### config.mk
export PLATFORM = ihp-sg13g2
export DESIGN_NAME = pc_sequencer_flat
export DESIGN_NICKNAME = d
export VERILOG_FILES = /design/src/rtl/pc_sequencer_if.sv /design/src/rtl/pc_sequencer.sv /design/src/flat_wrapper.sv
export SDC_FILE = /design/constraint.sdc
export NUM_CORES = 1
export LEC_CHECK = 0
export BUFFER_PORTS_ARGS = -buffer_cell sg13g2_buf_2
export CORE_MARGIN = 20
export CORE_UTILIZATION = 40
export DETAILED_ROUTE_END_ITERATION = 12
export GPL_TIMING_DRIVEN = 1
export SLEW_MARGIN = 10
export SYNTH_ARGS = -nofsm -noshare
export SYNTH_HDL_FRONTEND = slang
export SYNTH_SLANG_ARGS = --single-unit
export TNS_END_PERCENT = 20
### constraint.sdc
create_clock -name clk -period 2.5 [get_ports clk]
set_clock_uncertainty 0.2 [all_clocks]
set_input_delay 0 -clock clk [delete_from_list [all_inputs] [get_ports clk]]
set_output_delay 0 -clock clk [all_outputs]
set_load 0.02 [all_outputs]
### src/rtl/pc_sequencer_if.sv
// rtl/pc_sequencer_if.sv - control, branch-target LUT and status bundle of the PC sequencer
interface pc_sequencer_if #(
   parameter int D = 12
);
   logic         start;
   logic         stall;
   logic [3:0]   br_idx;
   logic         br_abs;
   logic         br_rel;
   logic         taken;
   logic [7:0]   rel_off;
   logic         call;
   logic         ret;
   logic         halt;
   logic [3:0]   lut_addr;
   logic [D-1:0] lut_target;
   logic [D-1:0] pc;
   logic         running;
   logic         done;
   logic         stack_err;

   modport master (
      output start, stall, br_idx, br_abs, br_rel, taken, rel_off, call, ret, halt, lut_target,
      input  lut_addr, pc, running, done, stack_err
   );

   modport slave (
      input  start, stall, br_idx, br_abs, br_rel, taken, rel_off, call, ret, halt, lut_target,
      output lut_addr, pc, running, done, stack_err
   );
endinterface

### src/rtl/pc_sequencer.sv
// rtl/pc_sequencer.sv - fetch-stage program counter sequencer with return-address stack
module pc_sequencer #(
   parameter int D  = 12,
   parameter int SD = 4
) (
   input  logic          clk,
   input  logic          rst,
   pc_sequencer_if.slave bus
);
   localparam int PW = $clog2(SD);
   localparam int CW = PW + 1;

   typedef enum logic [1:0] {
      S_IDLE,
      S_RUN,
      S_HALTED
   } state_t;

   state_t        state;
   logic [D-1:0]  pc;
   logic [D-1:0]  stack_mem [SD];
   logic [CW-1:0] depth;
   logic          running;
   logic          done;
   logic          stack_err;

   logic [D-1:0]  rel_ext;
   logic [D-1:0]  pc_inc;
   logic [D-1:0]  pc_rel;
   logic [PW-1:0] push_idx;
   logic [PW-1:0] pop_idx;
   logic          stack_empty;
   logic          stack_full;

   assign rel_ext     = {{(D-8){bus.rel_off[7]}}, bus.rel_off};
   assign pc_inc      = pc + D'(1);
   assign pc_rel      = pc + rel_ext;
   // depth is one wider than the index so "full" is distinguishable from "empty"
   assign push_idx    = depth[PW-1:0];
   assign pop_idx     = push_idx - PW'(1);
   assign stack_empty = (depth == '0);
   assign stack_full  = (depth == CW'(SD));

   assign bus.lut_addr  = bus.br_idx;
   assign bus.pc        = pc;
   assign bus.running   = running;
   assign bus.done      = done;
   assign bus.stack_err = stack_err;

   always_ff @(posedge clk) begin
      if (rst) begin
         state     <= S_IDLE;
         pc        <= '0;
         depth     <= '0;
         stack_err <= 1'b0;
         running   <= 1'b0;
         done      <= 1'b0;
      end else begin
         unique case (state)
            S_IDLE: begin
               if (bus.start) begin
                  state   <= S_RUN;
                  pc      <= '0;
                  running <= 1'b1;
                  done    <= 1'b0;
               end
            end

            S_RUN: begin
               if (!bus.stall) begin
                  if (bus.halt) begin
                     state   <= S_HALTED;
                     running <= 1'b0;
                     done    <= 1'b1;
                  end else if (bus.ret) begin
                     if (!stack_empty) begin
                        pc    <= stack_mem[pop_idx];
                        depth <= depth - CW'(1);
                     end else begin
                        stack_err <= 1'b1;
                        pc        <= pc_inc;
                     end
                  end else if (bus.call) begin
                     if (!stack_full) begin
                        stack_mem[push_idx] <= pc_inc;
                        depth               <= depth + CW'(1);
                        pc                  <= bus.lut_target;
                     end else begin
                        stack_err <= 1'b1;
                        pc        <= pc_inc;
                     end
                  end else if (bus.br_abs && bus.taken) begin
                     pc <= bus.lut_target;
                  end else if (bus.br_rel && bus.taken) begin
                     pc <= pc_rel;
                  end else begin
                     pc <= pc_inc;
                  end
               end
            end

            S_HALTED: begin
               // restart clears the stack and the sticky error
               if (bus.start) begin
                  state     <= S_RUN;
                  pc        <= '0;
                  depth     <= '0;
                  stack_err <= 1'b0;
                  running   <= 1'b1;
                  done      <= 1'b0;
               end
            end

            default: begin
               state   <= S_IDLE;
               pc      <= '0;
               depth   <= '0;
               running <= 1'b0;
               done    <= 1'b0;
            end
         endcase
      end
   end
endmodule

### src/flat_wrapper.sv
// flat-port wrapper written by rule: the top's interface ports become plain ports
module pc_sequencer_flat 
#(
   parameter int D  = 12,
   parameter int SD = 4
)
  (clk, rst, bus_start, bus_stall, bus_br_idx, bus_br_abs, bus_br_rel, bus_taken, bus_rel_off, bus_call, bus_ret, bus_halt, bus_lut_target, bus_lut_addr, bus_pc, bus_running, bus_done, bus_stack_err);
  pc_sequencer_if #(.D(D)) bus_i ();
  input  logic clk;
  input  logic rst;
  input wire logic [$bits(bus_i.start)-1:0] bus_start;
  input wire logic [$bits(bus_i.stall)-1:0] bus_stall;
  input wire logic [$bits(bus_i.br_idx)-1:0] bus_br_idx;
  input wire logic [$bits(bus_i.br_abs)-1:0] bus_br_abs;
  input wire logic [$bits(bus_i.br_rel)-1:0] bus_br_rel;
  input wire logic [$bits(bus_i.taken)-1:0] bus_taken;
  input wire logic [$bits(bus_i.rel_off)-1:0] bus_rel_off;
  input wire logic [$bits(bus_i.call)-1:0] bus_call;
  input wire logic [$bits(bus_i.ret)-1:0] bus_ret;
  input wire logic [$bits(bus_i.halt)-1:0] bus_halt;
  input wire logic [$bits(bus_i.lut_target)-1:0] bus_lut_target;
  output wire logic [$bits(bus_i.lut_addr)-1:0] bus_lut_addr;
  output wire logic [$bits(bus_i.pc)-1:0] bus_pc;
  output wire logic [$bits(bus_i.running)-1:0] bus_running;
  output wire logic [$bits(bus_i.done)-1:0] bus_done;
  output wire logic [$bits(bus_i.stack_err)-1:0] bus_stack_err;
  assign bus_i.start = bus_start;
  assign bus_i.stall = bus_stall;
  assign bus_i.br_idx = bus_br_idx;
  assign bus_i.br_abs = bus_br_abs;
  assign bus_i.br_rel = bus_br_rel;
  assign bus_i.taken = bus_taken;
  assign bus_i.rel_off = bus_rel_off;
  assign bus_i.call = bus_call;
  assign bus_i.ret = bus_ret;
  assign bus_i.halt = bus_halt;
  assign bus_i.lut_target = bus_lut_target;
  assign bus_lut_addr = bus_i.lut_addr;
  assign bus_pc = bus_i.pc;
  assign bus_running = bus_i.running;
  assign bus_done = bus_i.done;
  assign bus_stack_err = bus_i.stack_err;
  pc_sequencer #(.D(D), .SD(SD)) u_core (.clk(clk), .rst(rst), .bus(bus_i));
endmodule
==> results of run 1 <==
-- layout by cell type (no fill, tap or decap), types with 4 or more instances in the layout --
| cell type | count |
|---|---|
| nand2_1 | 67 |
| tiehi | 66 |
| dfrbpq_1 | 65 |
| o21ai_1 | 57 |
| nor2_1 | 51 |
| dlygate4sd3_1 | 44 |
| buf_2 | 44 |
| a21oi_1 | 39 |
| buf_1 | 38 |
| inv_1 | 34 |
| xnor2_1 | 20 |
| a221oi_1 | 19 |
| nand3_1 | 16 |
| buf_8 | 16 |
| nand2b_1 | 13 |
| nor3_1 | 13 |
| mux4_1 | 12 |
| a22oi_1 | 8 |
| a21o_1 | 7 |
| and2_1 | 7 |
| nor2b_1 | 6 |
| nand4_1 | 5 |
| mux2_1 | 5 |
| nand3b_1 | 5 |
| xor2_1 | 5 |
| or2_1 | 4 |
| nor4_1 | 4 |
-- power breakdown --
part,total (mW),switching [mW],internal [mW]
Clock,0.825,0.326,0.499
Sequential,1.55,0.0329,1.52
Combinational,0.394,0.210,0.184
Total,2.77,0.568,2.20
-- worst max-delay path, delay by kind of cell, from the launching register on --
family	cells	cell delay [ns]
xor+xnor	1	0.11
simple gates	2	0.34
flops	1	0.26
compound gates	6	1.02
buf+inv	1	0.40
-- cells in the mapped netlist, drive strengths merged (6+ instances only) --
| cell type | number |
|---|---|
| nand3 | 16 |
| xnor2 | 20 |
| nand2 | 67 |
| nor2 | 51 |
| and2 | 7 |
| nor3 | 13 |
| a21o | 7 |
| mux4 | 12 |
| a22oi | 8 |
| o21ai | 57 |
| nor2b | 6 |
| buf | 45 |
| dfrbpq | 66 |
| nand2b | 13 |
| a21oi | 42 |
| a221oi | 19 |
| nor4 | 7 |
| inv | 20 |
-- layout make-up --
class                      instances  area (sq um)  share of cell area [%]
clock inverter                    14          76.2                   0.787
multi-input combinational        377          4000                    41.3
inverter                          20           109                    1.12
sequential                        66          3240                    33.4
clock buffer                      17           392                    4.05
tie                               66           479                    4.94
timing repair buffer             126          1390                    14.4
-- worst paths after layout --
| check | from | endpoint | slack [ns] | cells past startpoint |
|---|---|---|---|---|
| worst max register to register | u_core.bus.pc[0]$_SDFFE_PP0P_ | u_core.bus.pc[6]$_SDFFE_PP0P_ | 0.06 | 10 |
| worst min-delay path | bus_taken | u_core.bus.pc[9]$_SDFFE_PP0P_ | 0.02 | 5 |
| worst min register to register | u_core.stack_mem[2][10]$_DFFE_PP_ | u_core.stack_mem[2][10]$_DFFE_PP_ | 0.08 | 2 |
| worst max-delay path | u_core.bus.pc[0]$_SDFFE_PP0P_ | u_core.bus.pc[6]$_SDFFE_PP0P_ | 0.06 | 10 |
-- sequential cells by signal, summed over array words and instances, names as in the netlist --
signal,cells
u_core.bus.pc,12
u_core.state,1
u_core.bus.done,1
u_core.stack_mem,48
u_core.bus.stack_err,1
u_core.depth,3
-- stage by stage --
| step | util, % | setup TNS [ns] | setup slack (ns) | cells | hold slack, ns |
|---|---|---|---|---|---|
| floorplan | - | 0 | 0.477 | 574 | -0.109 |
| global placement | 46.4 | 0 | 0.444 | 610 | -0.200 |
| detailed placement | 46.4 | 0 | 0.361 | 610 | -0.200 |
| CTS | 52.9 | 0 | 0.0315 | 685 | 0.00492 |
| global route | 53.0 | -0.153 | -0.0866 | 686 | 0.0439 |
| finish | 53.0 | 0 | 0.0562 | 686 | 0.0159 |
-- logic make-up (layout without fill, tap and decap cells) --
family	Yosys count	count (layout)	synth area share, %
and+or+nand+nor	202	202	22.3
AOI/OAI and AO/OA	133	133	17.8
other	1	66	0.0944
buffers and inverters	65	177	5.95
DFF	66	66	42.0
muxes	17	17	7.13
xor gates and xnor gates	25	25	4.72
-- repair_timing --
item                                    in CTS  in global routing
endpoints found under the setup margin       0                  4
gates resized for setup                      0                  2
hold buffers                                44                  0
endpoints found under the hold margin       27                  0
setup buffers                                0                  1
-- per-layer routing --
metal   vias up  part of all wire [%]  global-route usage, %
Metal4        5                   5.3                  0.301
Metal2     1925                    52                   19.4
Metal1     2115                     -                      -
Metal3      154                    43                   11.0
Metal5        -                 0.095                      0
==> results.tsv, run 1 <==
metric	value	unit
crit start category	register	
Well Taps	0	
Synth top area share	42.0	%
synth top area cells	dfrbpq_1 (42%), o21ai_1 (6.7%), nand2_1 (6.3%)	
final hold violations	0	
status	finished, violations left	
post-synthesis cell count	509	
Pins Over Slew Limit	0	
initial core utilization	42.0	%
LEAKAGE	593	nW
routed vias/inst	6.12	
initial antenna violation count	0	
row count	35	
largest net degree at the start of global routing	17	
post-synthesis average cell area	15.1	sq um
synthesis-to-layout area growth	26.0	%
Clock Latency Late Sink	0.34	ns
routed vias	4199	
endpoint class of the critical path	register	
fraction of layout cells with a size suffix above 1	9.91	%
DRC	0	
critical path class	reg2reg	
Pre-antenna DRT Iters	4	
synth unique cells	31	
max-fanout violation count	1	
first-pass GRT wire length	27.0	mm
Slew Limit Headroom	85.9	%
final setup vio count	0	
NumNets Final	708	
Least-Margin Pin Slew	0.354	ns
DRT Metal2 WL	8.77	mm
IO Port Bufs	44	
Congestion Overflow GR	0	
Primary FF master, synth	dfrbpq_1	
DRT iter0 DRCs	253	
slowest library cell on the worst path	dlygate4sd3_1	
Synth area leader	dfrbpq_1	
clk sinks	66	
half-perimeter wire length after detailed placement	12.7	mm
CTS tree	done	
Die Y	179	um
Routed WL	16.9	mm
Yosys Warn Count	1	
failing checks	fanout limit	
Final min period	2.44	ns
Fillers	1026	
die width	179	um
number of global-route vias before repair	4230	
DR WL/cell	24.6	um
CTS clk-pin slew, worst paths	0.04	ns
final instance area	9690	sq um
MaxCap Viol Count	0	
total power	2.77	mW
htree depth	4	
All-Layer GR Usage	7.43	%
Antenna Violating Nets Remaining	0	
Max FO, Critical Path	8	
synthesized area	7690	sq um
Max stage delay on crit path	0.40	ns
Yosys reg bits	66	
CORE AREA	18300	sq um
CP required	2.52	ns
routability cong.	0.480	
setup repair after global routing missed its margin	yes	
clk buf depth	2	
Metal4 routed WL	894	um
period utilization	97.8	%
Max Freq	409	MHz
ant diodes	0	
Data arrival, critical path	2.46	ns
I/O pin total	53	
Placement Cell Area	8480	sq um
Hold/Removal Path Class	in2reg	
pwr dens	286	nW/um^2
root buffer cell	buf_4	
register area share after synthesis	42.0	%
worst vdd ir	4.18	mV
die area	31900	sq um
worst-path cell chain	a22oi_1, o21ai_1, nand2_1, a221oi_1, or3_1, xnor2_1, o21ai_1, a21o_1, a221oi_1, dlygate4sd3_1	
CTS Buf Count	17	
WL Metal3	7.17	mm
No activity file was read; power rests on OpenSTA's default activity.
==> run 2, diff against run 1 <==
Settings changed: BUFFER_PORTS_ARGS -buffer_cell sg13g2_buf_2 to -buffer_cell sg13g2_buf_1, SKIP_CTS_REPAIR_TIMING set to 1.
==> run 2 against run 1 <==
- non-clock buffer count shrank 10
- largest cell class unchanged
- critical path type unchanged
- highest routed layer is now Metal4
- sequential cell count did not move
- count of clock-buffer cells in the layout unchanged
- the flow still finishes with violations (fanout limit)
- register-to-register slack improved by 0.19 ns
- critical path depth did not move
- first-iteration DRC count increased by 18%
- clock power decreased by 0.7%
- die area is the same
- global-route usage fell by 0.48 points
- maximum frequency up 8.2%
==> results.tsv, run 2 (synthesis results as in run 1) <==
metric	value	unit
status	finished, violations left	
failing checks	fanout limit	
Antenna Violating Nets Remaining	0	
root buffer cell	buf_4	
worst-path cell chain	nor2_1, buf_1, nand2b_1, nor2b_1, buf_1, a221oi_1, o21ai_1, inv_1, a221oi_1, dlygate4sd3_1	
DRT iter0 DRCs	298	
die width	179	um
period utilization	90.3	%
htree depth	4	
Pint	2.18	mW
routed vias	4099	
fraction of layout cells with a size suffix above 1	3.25	%
initial core utilization	42.0	%
Placed Cells	609	
Die Y	179	um
max-fanout violation count	1	
Worst Setup SP	u_core.depth[0]$_SDFFE_PP0P_	
IO Port Bufs	44	
Least-Margin Pin Slew	0.383	ns
Well Taps	0	
slowest library cell on the worst path	dlygate4sd3_1	
Max stage delay on crit path	0.40	ns
CORE AREA	18300	sq um
clk buf depth	2	
Largest register FFs	48	
LEAKAGE	598	nW
Comb pwr share	13.2	%
DRC	0	
switching share of total power	20.3	%
NumNets Final	698	
Data arrival, critical path	2.28	ns
pwr dens	290	nW/um^2
number of global-route vias before repair	3969	
Worst Hold Endpoint	u_core.bus.pc[9]$_SDFFE_PP0P_	
Slew Limit Headroom	84.7	%
Clk network pwr share	29.9	%
WHS Path Cells	5	
All-Layer GR Usage	6.96	%
CTS Buf Count	17	
final setup vio count	0	
worst vdd ir	3.39	mV
final instance area	9450	sq um
Max Freq	443	MHz
Reg2Reg Setup Slack	0.24	ns
Util after Layout	51.7	%
endpoint class of the critical path	register	
DR WL/cell	24.7	um
CTS tree	done	
CTS clk-pin slew, worst paths	0.03	ns
Fillers	1061	
RR Endpoint	u_core.bus.pc[5]$_SDFFE_PP0P_	
setup repair after global routing missed its margin	no	
initial antenna violation count	0	
I/O pin total	53	
die area	31900	sq um
Routed WL	16.7	mm
Biggest register	u_core.stack_mem	
sequential power share	56.8	%
ant diodes	0	
Hold/Removal Path Class	in2reg	
Clock Latency Late Sink	0.34	ns
total power	2.74	mW
Largest delay share family, worst path	buffers and inverters	
RR Startpoint	u_core.depth[0]$_SDFFE_PP0P_	
Pre-antenna DRT Iters	4	
commonest non-fill, non-tap cell in the layout	buf_1	
largest net degree at the start of global routing	17	
synthesis-to-layout area growth	22.9	%
Setup TNS	0	ns
final hold violations	0	
P_sw	556	uW
most frequent cells in the layout	buf_1 (80), nand2_1 (67), dfrbpq_1 (66), tiehi (66), o21ai_1 (57)	
critical path class	reg2reg	
Largest regs	u_core.stack_mem: 48 flops, u_core.bus.pc: 12 flops, u_core.depth: 3 flops	
crit start category	register	
final std cells w/o fill	676	
Place WS	0.314	ns
Placement Cell Area	8390	sq um
Pins Over Slew Limit	0	
Final min period	2.26	ns
clk sinks	66	
CP required	2.52	ns
first-pass GRT wire length	25.2	mm
Hold Slack	0.00626	ns
final worst slack	0.242	ns
FF-to-FF path depth	10	
Max FO, Critical Path	8	
Congestion Overflow GR	0	
half-perimeter wire length after detailed placement	12.5	mm
routability cong.	0.490	
routed vias/inst	6.06	
row count	35	
MaxCap Viol Count	0	
Hold Path Origin	bus_br_rel	
CP bufs+invs	4	
==> run 2: cell count changes in the layout (fill, tap and decap cells not counted) <==
cell / before / now
dlygate4sd3_1: 44 / 36
nor4_1: 4 / 5
buf_2: 44 / 0
dfrbpq_1: 65 / 66
dfrbpq_2: 1 / 0
nor4_2: 3 / 2
buf_1: 38 / 80
==> run 2: worst max-delay path by stage <==
stage	to	slack [ns]	cells after the start
after global placement	u_core.bus.pc[11]$_SDFFE_PP0P_	0.44	9
final	u_core.bus.pc[5]$_SDFFE_PP0P_	0.24	10
after detailed placement	u_core.bus.pc[11]$_SDFFE_PP0P_	0.31	9
after CTS	u_core.bus.pc[11]$_SDFFE_PP0P_	0.31	9
after floorplan	u_core.bus.pc[11]$_SDFFE_PP0P_	0.48	11
after global routing	u_core.bus.pc[5]$_SDFFE_PP0P_	0.09	10
==> run 2: area by class of cell <==
type	count	area [sq um]	area share, %
tie	66	479	5.07
sequential	66	3230	34.2
clock inverter	14	76.2	0.806
multi-input combinational	377	3990	42.2
clock buffer	17	392	4.15
timing repair buffer	116	1170	12.4
inverter	20	109	1.15
==> run 2: metal layers <==
| layer | GRT usage, % | up-vias | routed length, um |
|---|---|---|---|
| Metal2 | 17.9 | 1860 | 8670 |
| Metal1 | - | 2093 | - |
| Metal3 | 10.4 | 146 | 7010 |
| Metal5 | 0 | - | 0 |
| Metal4 | 0.401 | 0 | 1020 |
==> run 2: power groups by stage <==
| stage | clock [mW] | combinational, mW | sequential (mW) |
|---|---|---|---|
| 2_1_floorplan | 0 | 0.235 | 1.56 |
| 3_3_place_gp | 0 | 0.307 | 1.57 |
| 3_5_place_dp | 0 | 0.311 | 1.57 |
| 4_1_cts | 0.835 | 0.313 | 1.55 |
| 5_1_grt | 0.877 | 0.402 | 1.56 |
| 6_report | 0.819 | 0.362 | 1.55 |
==> run 2: worst min-delay path, cell delays in order <==
cell	delay (ns)
buf_1	0.07
and2_1	0.13
and2_1	0.15
nand4_1	0.07
a221oi_1	0.07
==> run 3, diff against run 2 <==
Settings changed: CORE_UTILIZATION 40 to 55, PLACE_DENSITY set to 0.77.
==> run 3 against run 2 <==
- critical path type unchanged
- highest routed layer unchanged
- global-route usage is 1.4 points higher
- the run still ends with fanout limit unresolved
- non-clock buffer count fell by 4
- setup slack better by 0.012 ns
- total power is 0.45% lower
- largest cell class unchanged
- via count is 0.12% lower
==> results.tsv, run 3 (synthesis results as in run 1) <==
metric	value	unit
All-Layer GR Usage	8.40	%
Metal4 routed WL	682	um
Clock Latency Late Sink	0.33	ns
Clk network pwr share	30.0	%
LEAKAGE	305	nW
ant diodes	0	
die width	158	um
number of global-route vias before repair	3906	
initial antenna violation count	0	
root buffer cell	buf_4	
htree depth	4	
most frequent cells in the layout	buf_1 (82), nand2_1 (67), dfrbpq_1 (66), tiehi (66), o21ai_1 (57)	
I/O pin total	53	
slowest library cell on the worst path	dlygate4sd3_1	
critical path class	reg2reg	
largest net degree at the start of global routing	17	
Least-Margin Pin Slew	0.363	ns
setup repair after global routing missed its margin	no	
Pint	2.17	mW
final std cells w/o fill	672	
DR WL/cell	23.5	um
status	finished, violations left	
Worst Setup SP	u_core.state[0]$_SDFFE_PP0P_	
final hold violations	0	
Final min period	2.25	ns
GRT Metal3 Usage	12.6	%
Reg2Reg Setup Slack	0.25	ns
P_sw	555	uW
Antenna Violating Nets Remaining	0	
crit start category	register	
Well Taps	0	
Place WS	0.359	ns
RR Startpoint	u_core.state[0]$_SDFFE_PP0P_	
NumNets Final	694	
CP required	2.51	ns
area occupied by registers	3230	sq um
CTS tree	done	
clk buf depth	2	
max-fanout violation count	1	
IO Port Bufs	44	
Largest delay share family, worst path	buffers and inverters	
final setup vio count	0	
failing checks	fanout limit	
CTS Buf Count	17	
first-pass GRT wire length	24.1	mm
commonest non-fill, non-tap cell in the layout	buf_1	
Largest register FFs	48	
Routed WL	15.8	mm
total stage count of the critical path	10	
worst-path cell chain	nor2b_1, buf_1, nand2_1, nor2b_1, buf_1, a221oi_1, o21ai_1, inv_1, a221oi_1, dlygate4sd3_1	
Fillers	647	
Pins Over Slew Limit	0	
routed vias	4094	
worst vdd ir	4.64	mV
die area	25000	sq um
Biggest register	u_core.stack_mem	
Pre-antenna DRT Iters	5	
final worst slack	0.254	ns
Largest regs	u_core.stack_mem: 48 flops, u_core.bus.pc: 12 flops, u_core.depth: 3 flops	
Hold/Removal Path Class	in2reg	
grt peak-use layer	Metal2	
Max stage delay on crit path	0.40	ns
fraction of layout cells with a size suffix above 1	3.57	%
DRT Metal2 WL	8.33	mm
routed vias/inst	6.09	
pwr dens	291	nW/um^2
Placed Cells	613	
Max FO, Critical Path	8	
routability cong.	0.453	
Data arrival, critical path	2.26	ns
sequential power share	57.1	%
DRC	0	
CP bufs+invs	4	
period utilization	89.8	%
RR Endpoint	u_core.bus.pc[5]$_SDFFE_PP0P_	
Multi-input gate area	3990	sq um
Congestion Overflow GR	0	
row count	30	
clk sinks	66	
Setup TNS	0	ns
WHS Path Cells	5	
synthesis-to-layout area growth	21.6	%
DRT iter0 DRCs	297	
Slew Limit Headroom	85.5	%
CTS clk-pin slew, worst paths	0.03	ns
CORE AREA	13400	sq um
switching share of total power	20.4	%
Die Y	158	um
endpoint class of the critical path	register	
MaxCap Viol Count	0	
half-perimeter wire length after detailed placement	12.1	mm
Worst Setup EP	u_core.bus.pc[5]$_SDFFE_PP0P_	
Metal4 usage	0.167	%
Comb pwr share	12.9	%
Max Freq	445	MHz
FF-to-FF path depth	10	
initial core utilization	57.4	%
grt Metal2 use	22.0	%
WL Metal3	6.81	mm
[run 3: cell types whose count changed in the layout (fill, tap and decap cells not counted), sizes merged]
cell / delta
dlygate4sd3: -8
buf: +4
[run 3: metal layers]
layer	vias to the layer above	part of all wire [%]
Metal3	142	43
Metal4	0	4.3
Metal5	-	0
Metal1	2090	-
Metal2	1862	53
[run 3: worst register-to-register path, delay by kind of cell, from the launching register on]
| kind | cells | stage delay, ns |
|---|---|---|
| buf+inv | 4 | 0.83 |
| simple gates | 3 | 0.57 |
| compound gates | 3 | 0.30 |
| flops | 1 | 0.23 |
[run 3: power by group through the flow]
stage	combinational [mW]	sequential, mW	clock, mW
final	0.352	1.55	0.817
after global routing	0.387	1.56	0.874
after CTS	0.313	1.55	0.828
after detailed placement	0.311	1.57	0
after global placement	0.304	1.57	0
after floorplan	0.235	1.56	0
[run 3: area by class of cell]
cell class	instances	area share, %
flip-flops and latches	66	34.6
clock buffers	17	4.19
clock inverters	14	0.815
tie cells	66	5.12
multi-input cells	377	42.7
inverters	20	1.16
repair buffers	112	11.4
[run 3: worst min-delay path by stage]
stage / end / startpoint
floorplan: bus_lut_addr[0] / bus_br_idx[0]
finish: u_core.bus.pc[9]$_SDFFE_PP0P_ / bus_br_rel
global route: u_core.bus.pc[7]$_SDFFE_PP0P_ / bus_rel_off[7]
detailed placement: bus_lut_addr[0] / bus_br_idx[0]
CTS: u_core.bus.pc[0]$_SDFFE_PP0P_ / rst
global placement: bus_lut_addr[0] / bus_br_idx[0]
[run 3: metrics by stage]
stage | area, sq um | hold slack [ns] | power [mW] | util (%)
2_1_floorplan | 8160 | -0.109 | 1.80 | -
5_1_grt | 9350 | 0.00783 | 2.82 | 69.8
6_report | 9350 | 0.0160 | 2.72 | 69.8
3_5_place_dp | 8430 | -0.200 | 1.88 | 62.9
4_1_cts | 8890 | -0.318 | 2.70 | 66.4
3_3_place_gp | 8430 | -0.200 | 1.87 | 62.9
